$ cat config.mk
export PLATFORM = asap7
export DESIGN_NAME = if_id_fetch
export DESIGN_NICKNAME = d
export VERILOG_FILES = /design/src/rtl/if_id_fetch.sv
export SDC_FILE = /design/constraint.sdc
export NUM_CORES = 1
export LEC_CHECK = 0
export ABC_CLOCK_PERIOD_IN_PS = 914
export BUFFER_PORTS_ARGS = -buffer_cell BUFx2_ASAP7_75t_R
export CAP_MARGIN = 40
export CORE_MARGIN = 1
export CORE_UTILIZATION = 25
export CORNER = TC
export CTS_CLUSTER_SIZE = 25
export DETAILED_ROUTE_END_ITERATION = 8
export GPL_ROUTABILITY_DRIVEN = 1
export SETUP_SLACK_MARGIN = 50.0
export SLEW_MARGIN = 20
export SYNTH_ARGS = -nofsm -noshare
export SYNTH_HDL_FRONTEND = slang
export SYNTH_SLANG_ARGS = --single-unit
$ cat constraint.sdc
# times in ps, capacitances in fF
create_clock -name clk -period 914 [get_ports clk]
set_input_delay 91.4 -clock clk [delete_from_list [all_inputs] [get_ports clk]]
set_output_delay 91.4 -clock clk [all_outputs]
set_load 5 [all_outputs]
$ cat src/rtl/if_id_fetch.sv
// MIPS32 instruction-fetch stage with IF/ID pipeline register: PC, imem address, stall/redirect/wait handling.
// Optional flush/stall event counters are built when IF_ID_STATS_EN is defined.
//
// state    | meaning
// ---------+-------------------------------------------------------------
// RUN      | normal fetch, or a bubble while imem_ready is low
// HOLD     | stall asserted; PC and IF/ID contents frozen
// REDIRECT | cycle after branch_taken; IF/ID holds the flush bubble
module if_id_fetch #(
  parameter logic [31:0] RESET_PC  = 32'h0000_0000,
  parameter logic [31:0] NOP_INSTR = 32'h0000_0000
) (
  input  logic        clk,
  input  logic        rst_n,
  output logic [31:0] imem_addr,
  input  logic [31:0] imem_rdata,
  input  logic        imem_ready,
  input  logic        stall,
  input  logic        branch_taken,
  input  logic [31:0] branch_target,
  output logic        id_valid,
  output logic [31:0] id_instr,
  output logic [5:0]  id_opcode,
  output logic [31:0] id_pc_plus4
`ifdef IF_ID_STATS_EN
  ,
  output logic [15:0] stat_flush_cnt,
  output logic [15:0] stat_stall_cnt
`endif
);

  localparam logic [1:0] ST_RUN      = 2'd0;
  localparam logic [1:0] ST_HOLD     = 2'd1;
  localparam logic [1:0] ST_REDIRECT = 2'd2;

  logic [31:0] r_pc;
  logic        r_id_valid;
  logic [31:0] r_id_instr;
  logic [31:0] r_id_pc_plus4;
  logic [1:0]  r_state;
  logic [1:0]  w_next_state;
  logic [31:0] w_pc_plus4;
  logic        w_unused_tgt;

  assign w_pc_plus4   = r_pc + 32'd4;
  // Branch targets are word-aligned by dropping the low two bits.
  assign w_unused_tgt = ^branch_target[1:0];

  always_ff @(posedge clk or negedge rst_n) begin
    if (!rst_n) begin
      r_pc          <= RESET_PC;
      r_id_valid    <= 1'b0;
      r_id_instr    <= NOP_INSTR;
      r_id_pc_plus4 <= 32'h0000_0000;
    end else if (branch_taken) begin
      r_pc       <= {branch_target[31:2], 2'b00};
      r_id_valid <= 1'b0;
      r_id_instr <= NOP_INSTR;
    end else if (stall) begin
      r_pc <= r_pc;
    end else if (!imem_ready) begin
      r_id_valid <= 1'b0;
      r_id_instr <= NOP_INSTR;
    end else begin
      r_id_instr    <= imem_rdata;
      r_id_pc_plus4 <= w_pc_plus4;
      r_id_valid    <= 1'b1;
      r_pc          <= w_pc_plus4;
    end
  end

  always_comb begin
    w_next_state = ST_RUN;
    case (r_state)
      ST_HOLD: begin
        if (branch_taken)  w_next_state = ST_REDIRECT;
        else if (stall)    w_next_state = ST_HOLD;
        else               w_next_state = ST_RUN;
      end
      ST_REDIRECT: begin
        if (branch_taken)  w_next_state = ST_REDIRECT;
        else if (stall)    w_next_state = ST_HOLD;
        else               w_next_state = ST_RUN;
      end
      default: begin
        if (branch_taken)  w_next_state = ST_REDIRECT;
        else if (stall)    w_next_state = ST_HOLD;
        else               w_next_state = ST_RUN;
      end
    endcase
  end

  always_ff @(posedge clk or negedge rst_n) begin
    if (!rst_n) r_state <= ST_RUN;
    else        r_state <= w_next_state;
  end

  assign imem_addr   = r_pc;
  assign id_valid    = r_id_valid;
  assign id_instr    = r_id_instr;
  assign id_opcode   = r_id_instr[31:26];
  assign id_pc_plus4 = r_id_pc_plus4;

`ifdef IF_ID_STATS_EN
  logic [15:0] r_flush_cnt;
  logic [15:0] r_stall_cnt;

  // Both counters saturate rather than wrap.
  always_ff @(posedge clk or negedge rst_n) begin
    if (!rst_n) begin
      r_flush_cnt <= 16'h0000;
      r_stall_cnt <= 16'h0000;
    end else begin
      if (branch_taken && (r_flush_cnt != 16'hFFFF))
        r_flush_cnt <= r_flush_cnt + 16'd1;
      if (stall && !branch_taken && (r_stall_cnt != 16'hFFFF))
        r_stall_cnt <= r_stall_cnt + 16'd1;
    end
  end

  assign stat_flush_cnt = r_flush_cnt;
  assign stat_stall_cnt = r_stall_cnt;
`endif

endmodule

* Yosys cells after proc, flatten, opt, wreduce, memory -nomap -nowiden
Index checks and enable logic that the tools add are counted.
** Storage, ports and cells
- Output and inout port bits :: 103
- Bits in registers :: 97
** Cells by class
- $add $sub $neg :: 1
- Reduce and logical (&&, ||, !) cells :: 3
- Bitwise logic cells :: 2
- Eq/ne operators :: 1
- Mux-type cells :: 9
** Operator list (number)
- $mux W32 :: 6
- $add A32 B3 Y32 const B :: 1
- $mux W1 :: 3
- $reduce_and A3 Y1 :: 1
- $ne A2 B1 Y1 const B :: 1
- $not A1 Y1 :: 2
- $reduce_and A2 Y1 :: 1
- $reduce_bool A2 Y1 :: 1

* Logic depth before layout (Yosys ltp)
Gate-level depths: netlist of the first run.
- Depth after elaboration :: 4
- Gate-level depth with buffers :: 7
- Mapped depth without buffers :: 5

* Least setup slack after synthesis of the first run
Ideal clock, no wire load.
- Path kind :: register to register
- Start :: register r_pc[5], in the netlist imem_addr[5]
- End :: register r_pc[24], in the netlist imem_addr[24]
- Data required time :: 889.9 ps
- Slack :: 591.3 ps
- Arrival :: 298.6 ps
- Cell stages (with the launch flop) :: 7
- Clock period less this slack :: 322.7 ps
- Path through :: DFFASRHQNx1 OR5x1 BUFx6f OR4x1 OR3x1 OA211x2 AOI21x1
** On the way
- Word-level cells in the longest chain between the ends :: 4
** Ends and longest elaborated chain
- from (decl) :: line 36 : logic [31:0] r_pc;
- from (signal assigned) :: line 56 : r_pc <= {branch_target[31:2], 2'b00};
- from (signal assigned) :: line 60 : r_pc <= r_pc;
- from (signal assigned) :: line 68 : r_pc <= w_pc_plus4;
- $add A32 B3 Y32 :: line 45 : assign w_pc_plus4 = r_pc + 32'd4;
- $mux W32 :: line 61 : end else if (!imem_ready) begin
- $mux W32 :: line 59 : end else if (stall) begin
- $mux W32 :: line 55 : end else if (branch_taken) begin
Every way passes these cells. The select of a mux whose other input is x is not followed.
A chain may end at the register's enable or synchronous reset.

* Worst setup path after layout of the first run
- Start :: input stall
- End :: register r_pc[4], in the netlist imem_addr[4]
** On the way
- Word-level cells in the longest chain between the ends :: 2
** Ends and longest elaborated chain
- from (decl) :: line 18 : input logic stall,
- $ne A2 B1 Y1 (no line)
- $reduce_and A2 Y1 (no line)
Every way passes these cells.

==> results of run 1 <==
[final cells by class]
type                            count  area [µm²]  share of cell area, %
Sequential cell                    93        35.3                   41.3
Multi-Input combinational cell    225        24.0                   28.2
Timing Repair Buffer              169        12.4                   14.5
Tie cell                           97        4.24                   4.97
Inverter                           96        4.20                   4.92
Tap cell                          120        3.50                   4.10
Clock buffer                       10        1.12                   1.32
Clock inverter                      6       0.554                  0.649
[cells by family after synthesis]
group	Yosys count	synth area share, %
xor gates and xnor gates	5	1.20
and+or+nand+nor	89	12.5
AOI/OAI and AO/OA	131	22.3
buffers and inverters	138	11.1
DFF	93	52.8
other	2	0.131
[registers in the layout, indices dropped and copies added (netlist names)]
name / flops
id_instr: 32
id_pc_plus4: 30
imem_addr: 30
id_valid: 1
[layout by cell type, fill, tap and decap left out, types with 5 or more instances in the layout]
cell and count:
BUFx2 164, INVx1 96, DFFASRHQNx1 93, TIEHIx1 93, AO21x1 41, AO32x1 32, OR4x1 21, AND3x1 16
AO221x1 16, OR3x1 15, NAND2x1 13, OAI21x1 11, OA211x2 9, BUFx4 9, AND2x2 8, AO22x1 8
NOR2x1 6, XNOR2x2 5, BUFx3 5
[through the flow]
stage	utilization (%)	instances	setup slack [ps]	total power, µW
floorplan	-	553	591	173
global placement	31.7	800	451	199
detailed placement	31.7	800	453	199
CTS	32.3	816	529	270
global route	32.3	816	513	278
finish	32.3	816	527	267
[power breakdown]
| group | switching (µW) | leakage, µW | internal (µW) | total, µW |
|---|---|---|---|---|
| clock | 45.9 | 0.00205 | 26.0 | 71.9 |
| sequential | 9.74 | 0.0150 | 102 | 112 |
| combinational | 52.6 | 0.0352 | 30.7 | 83.3 |
| total | 108 | 0.0522 | 159 | 267 |
[worst paths after layout]
check | end | slack (ps) | depth (start not counted)
max | imem_addr[4] | 527 | 6
min | id_instr[4] | 37 | 2
max reg2reg | id_pc_plus4[31] | 539 | 5
min reg2reg | id_pc_plus4[10] | 68 | 2
max in group asynchronous | id_pc_plus4[25] | 719 | 2
min in group asynchronous | id_instr[12] | 38 | 1
[worst register-to-register path: cells and delay by family, from the launching register on]
kind | cells | stage delay, ps
xor gates and xnor gates | 1 | 36
and+or+nand+nor | 3 | 217
AOI/OAI and AO/OA | 1 | 19
DFF | 1 | 89
[per-layer routing]
| layer | global-route usage, % | up-vias | wire length, µm |
|---|---|---|---|
| M7 | 0 | - | 0 |
| M6 | 0 | 0 | 0 |
| M5 | 2.16 | 2 | 68 |
| M3 | 11.6 | 377 | 816 |
| M1 | - | 1943 | - |
| M2 | 14.8 | 2998 | 724 |
| M4 | 4.09 | 80 | 250 |
==> impl_metrics.csv, run 1 <==
group,metric,value,unit
worst_setup_path,path_cells,"BUFx2, INVx1, AND3x1, BUFx3, AND3x1, AO221x1",
clock_network,clock_latency,67,ps
detailed_routing,drc,0,
yosys,synth_top_area_share,52.8,%
placement,place.gp.congestion,0.539,
floorplanning,die_area,337,µm²
yosys,netlist_top_cells_area,"DFFASRHQNx1 (53%), INVx1 (6.3%), AO32x1 (5.6%), AO21x1 (5.4%), BUFx2 (4.4%)",
cells_and_area,fillerInstances,1337,
floorplanning,die_w,18.3,µm
yosys,synth.most_common_cell,"INVx1",
worst_setup_path,critPathSlowestCell,"AND3x1",
floorplanning,start_util,25.3,%
global_routing,track_usage,6.57,%
cells_and_area,post-route-cell-area,85.3,µm²
yosys,synth_cell_types,28,
cells_and_area,area_delta_synth_final,27.7,%
yosys,yosys.area.top_type,"DFFASRHQNx1",
clock_network,cts_buffers,9,
detailed_routing,drt-total-wl,1.86,mm
yosys,async_reset_ff_share,100,%
worst_setup_path,cpMostUsedCell,"AND3x1",
min_path,hold_class,"in -> reg",
timing,setup_viol,0,
detailed_routing,wl_per_cell,2.28,µm
clock_network,htreeDepth,3,
yosys,synthTopCellsByCount,"INVx1 (96), DFFASRHQNx1 (93), AO21x1 (41)",
yosys,syn_area,66.8,µm²
clock_network,cts_buffer_depth,2,
timing,timing.fmax,2590,MHz
global_routing,grt_pass1_vias,4953,
clock_network,path_clk_slew,32,ps
timing,tightestPinTransition,186,ps
clock_network,cts_root_buf,"BUFx4",
floorplanning,rows,60,
placement,placed_area,83.6,µm²
worst_setup_path,cp.arrival,435,ps
flow_run,maxCapViolCount,0,
worst_setup_path,crit_start,"stall",
detailed_routing,vias,5400,
placement,post-dp-hpwl,1.34,mm
pwr,peakVddDrop,1.01,mV
worst_setup_path,path_buf_inv,3,
detailed_routing,drtAntennaViolNets,0,
worst_setup_path,endpoint_kind,"register",
cells_and_area,final_nets,760,
timing,holdWs,37.0,ps
worst_setup_path,cp_top_family,"buffers and inverters",
worst_setup_path,worstSetupPathType,"in -> reg",
yosys,netlist_instances,458,
min_path,hp-start,"imem_rdata[4]",
yosys,synthFlopType,"DFFASRHQNx1",
timing,skew,5.11,ps
timing,rsz0062_at_grt,"false",
timing,fin_setup_tns,0,ps
yosys,yosys_register_bits,93,
worst_setup_path,cp.required,962,ps
worst_setup_path,slowest_delay,98,ps
detailed_routing,avgViaCountPerCell,6.62,
clock_network,cts-resized-gates,0,
clock_network,ctsHoldBuffers,0,
placement,io_buffers,165,
detailed_routing,first_iter_violations,120,
worst_setup_path,crit_fanout,45,
floorplanning,core,264,µm²
run_status,status,"finished clean",
clock_network,tritoncts,"done",
floorplanning,ioPinCount,172,
worst_setup_path,startpoint_type,"input port",
timing,final-max-slew-violation-count,0,
timing,period_needed,387,ps
yosys,ys_seq_area_share,52.8,%
pwr,p_per_area,3130,mW/mm²
detailed_routing,first_pass_iters,4,
floorplanning,die_h,18.3,µm
yosys,yosys_warnings,1,
global_routing,grt_first_pass_wirelength,2.79,mm
clock_network,clkSinkCount,93,
cells_and_area,num_antenna_cells,0,
worst_setup_path,reg2reg_from,"imem_addr[2]",
global_routing,grt_max_degree,53,
pwr,total_leakage_power,0.0522,µW
timing,slew_headroom,41.7,%
timing,fin_crit_sh,42.3,%
global_routing,grt_overflow,0,
timing,hold_viol,0,
clock_network,postCtsSetupRepairBufs,0,
yosys,postSynthAreaPerCell,0.146,µm²
cells_and_area,drive_gt1_share,31.0,%
Power figures use the tool's default switching activity.
==> run 2: changes to the inputs <==
--- a/config.mk
+++ b/config.mk
@@ -5,7 +5,7 @@
 export SDC_FILE = /design/constraint.sdc
 export NUM_CORES = 1
 export LEC_CHECK = 0
-export ABC_CLOCK_PERIOD_IN_PS = 914
+export ABC_CLOCK_PERIOD_IN_PS = 390
 export BUFFER_PORTS_ARGS = -buffer_cell BUFx2_ASAP7_75t_R
 export CAP_MARGIN = 40
 export CORE_MARGIN = 1
==> constraint.sdc (replaced) <==
# times in ps, capacitances in fF
create_clock -name clk -period 390 [get_ports clk]
set_input_delay 39 -clock clk [delete_from_list [all_inputs] [get_ports clk]]
set_output_delay 39 -clock clk [all_outputs]
set_load 5 [all_outputs]
==> impl_metrics.csv, run 2 (synthesized netlist as in run 1, its figures left out) <==
group,metric,value,unit
floorplanning,ioPinCount,172,
min_path,hold_class,"in -> async",
worst_setup_path,critPathSlowestCell,"DFFASRHQNx1",
placement,place.gp.congestion,0.548,
worst_setup_path,path_cells,"OR5x2, OR4x1, OR3x1, OA211x2, AOI21x1",
pwr,p_per_area,7060,mW/mm²
timing,period_needed,331,ps
run_status,status,"finished clean",
cells_and_area,final_nets,860,
clock_network,clkSinkCount,93,
placement,io_buffers,165,
clock_network,cts_buffer_depth,2,
floorplanning,die_area,337,µm²
worst_setup_path,crit_fanout,7,
timing,setup_viol,0,
pwr,total_leakage_power,0.0602,µW
detailed_routing,drc,0,
clock_network,cts_root_buf,"BUFx4",
worst_setup_path,endpoint_kind,"register",
worst_setup_path,startpoint_type,"register",
worst_setup_path,cp.required,439,ps
global_routing,track_usage,6.88,%
clock_network,htreeDepth,3,
clock_network,path_clk_slew,32,ps
timing,slew_headroom,56.8,%
detailed_routing,first_pass_iters,4,
floorplanning,start_util,25.3,%
cells_and_area,mostFrequentLayoutCells,"BUFx2 (253), INVx1 (96), DFFASRHQNx1 (93), TIEHIx1 (93), AO21x1 (41)",
detailed_routing,first_iter_violations,182,
clock_network,tritoncts,"done",
global_routing,grt_overflow,0,
detailed_routing,drtAntennaViolNets,0,
flow_run,maxCapViolCount,0,
global_routing,grt_first_pass_wirelength,2.93,mm
timing,hold_viol,0,
floorplanning,rows,60,
clock_network,cts_buffers,9,
global_routing,grt_max_degree,46,
worst_setup_path,path_buf_inv,0,
timing,skew,5.85,ps
worst_setup_path,cp_top_family,"simple AND/OR/NAND/NOR gates",
placement,post-dp-hpwl,1.39,mm
detailed_routing,wl_per_cell,2.16,µm
cells_and_area,num_antenna_cells,0,
cells_and_area,largest_register_ffs,32,
detailed_routing,m2Wirelength,790,µm
detailed_routing,wl_m4,212,µm
detailed_routing,wl_m3,909,µm
floorplanning,core,264,µm²
cells_and_area,final_common_cell,"BUFx2",
clock_network,clock_latency,68,ps
cells_and_area,drive_gt1_share,39.9,%
timing,timing.fmax,3030,MHz
pwr,peakVddDrop,2.06,mV
timing,holdWs,3.83,ps
worst_setup_path,worstSetupPathType,"reg -> reg",
floorplanning,die_h,18.3,µm
cells_and_area,area_delta_synth_final,39.2,%
detailed_routing,vias,5865,
timing,fin_setup_tns,0,ps
worst_setup_path,slowest_delay,76,ps
timing,fin_crit_sh,84.8,%
timing,final-max-slew-violation-count,0,
timing,rsz0062_at_grt,"false",
floorplanning,die_w,18.3,µm
global_routing,grt_pass1_vias,5282,
timing,tightestPinTransition,138,ps
detailed_routing,avgViaCountPerCell,6.40,
detailed_routing,drt-total-wl,1.98,mm
worst_setup_path,cp.arrival,379,ps
[run 2: cell types whose count changed in the layout (fill, tap and decap cells not counted), sizes merged]
cell,before,now
INV,102,100
BUF,179,281
[run 2: what timing repair did]
| item | 4_1_cts | 5_1_grt |
|---|---|---|
| endpoints found under the setup margin | 0 | 4 |
| hold endpoints to repair | 73 | 19 |
| setup buffers | 0 | 1 |
| resized for setup | 0 | 2 |
| hold buffers | 70 | 19 |
[run 2: per-layer routing]
layer	vias to the layer above	part of all wire, %	track usage (%)
M2	3265	40	16.4
M5	0	3.3	1.95
M7	-	0	0
M6	0	0	0
M1	2143	-	-
M3	373	46	12.3
M4	84	11	3.41
[run 2: layout make-up]
| cell class | instances | area, µm² |
|---|---|---|
| clock buffers | 12 | 1.50 |
| clock inverters | 4 | 0.335 |
| fillers | 1305 | 171 |
| inverters | 96 | 4.20 |
| multi-input cells | 225 | 24.1 |
| flip-flops and latches | 93 | 35.3 |
| well taps | 120 | 3.50 |
| tie cells | 97 | 4.24 |
| repair buffers | 269 | 19.9 |
[run 2: worst min-delay path, delay by kind of cell]
kind	cells	cell delay, ps
buf+inv	3	66
[run 2: per-stage QoR]
stage | total power (µW) | cells | instance area (µm²) | util [%] | setup slack (ps)
2_1_floorplan | 405 | 553 | 70.9 | - | 67.3
3_3_place_gp | 468 | 810 | 84.6 | 32.0 | 57.1
3_5_place_dp | 469 | 810 | 84.6 | 32.0 | 57.5
4_1_cts | 658 | 896 | 91.5 | 34.6 | 53.6
5_1_grt | 681 | 916 | 93.0 | 35.2 | 51.3
6_report | 657 | 916 | 93.0 | 35.2 | 59.4
[run 2: power breakdown]
| part | total (µW) | leakage [µW] | switching [µW] | internal (µW) |
|---|---|---|---|---|
| Sequential | 260 | 0.0150 | 20.7 | 240 |
| Combinational | 217 | 0.0429 | 131 | 85.9 |
| Clock | 180 | 0.00231 | 103 | 76.5 |
| Total | 657 | 0.0602 | 255 | 402 |
[run 2: final timing paths]
kind	end	slack, ps	cells past startpoint	start
max in group asynchronous	imem_addr[11]	327	3	rst_n
min in group clk	imem_addr[3]	4	3	branch_target[3]
hold reg to reg	id_pc_plus4[9]	69	2	id_pc_plus4[9]
hold / removal	imem_addr[2]	4	3	rst_n
setup / recovery	imem_addr[24]	59	5	imem_addr[5]
setup reg to reg	imem_addr[24]	59	5	imem_addr[5]
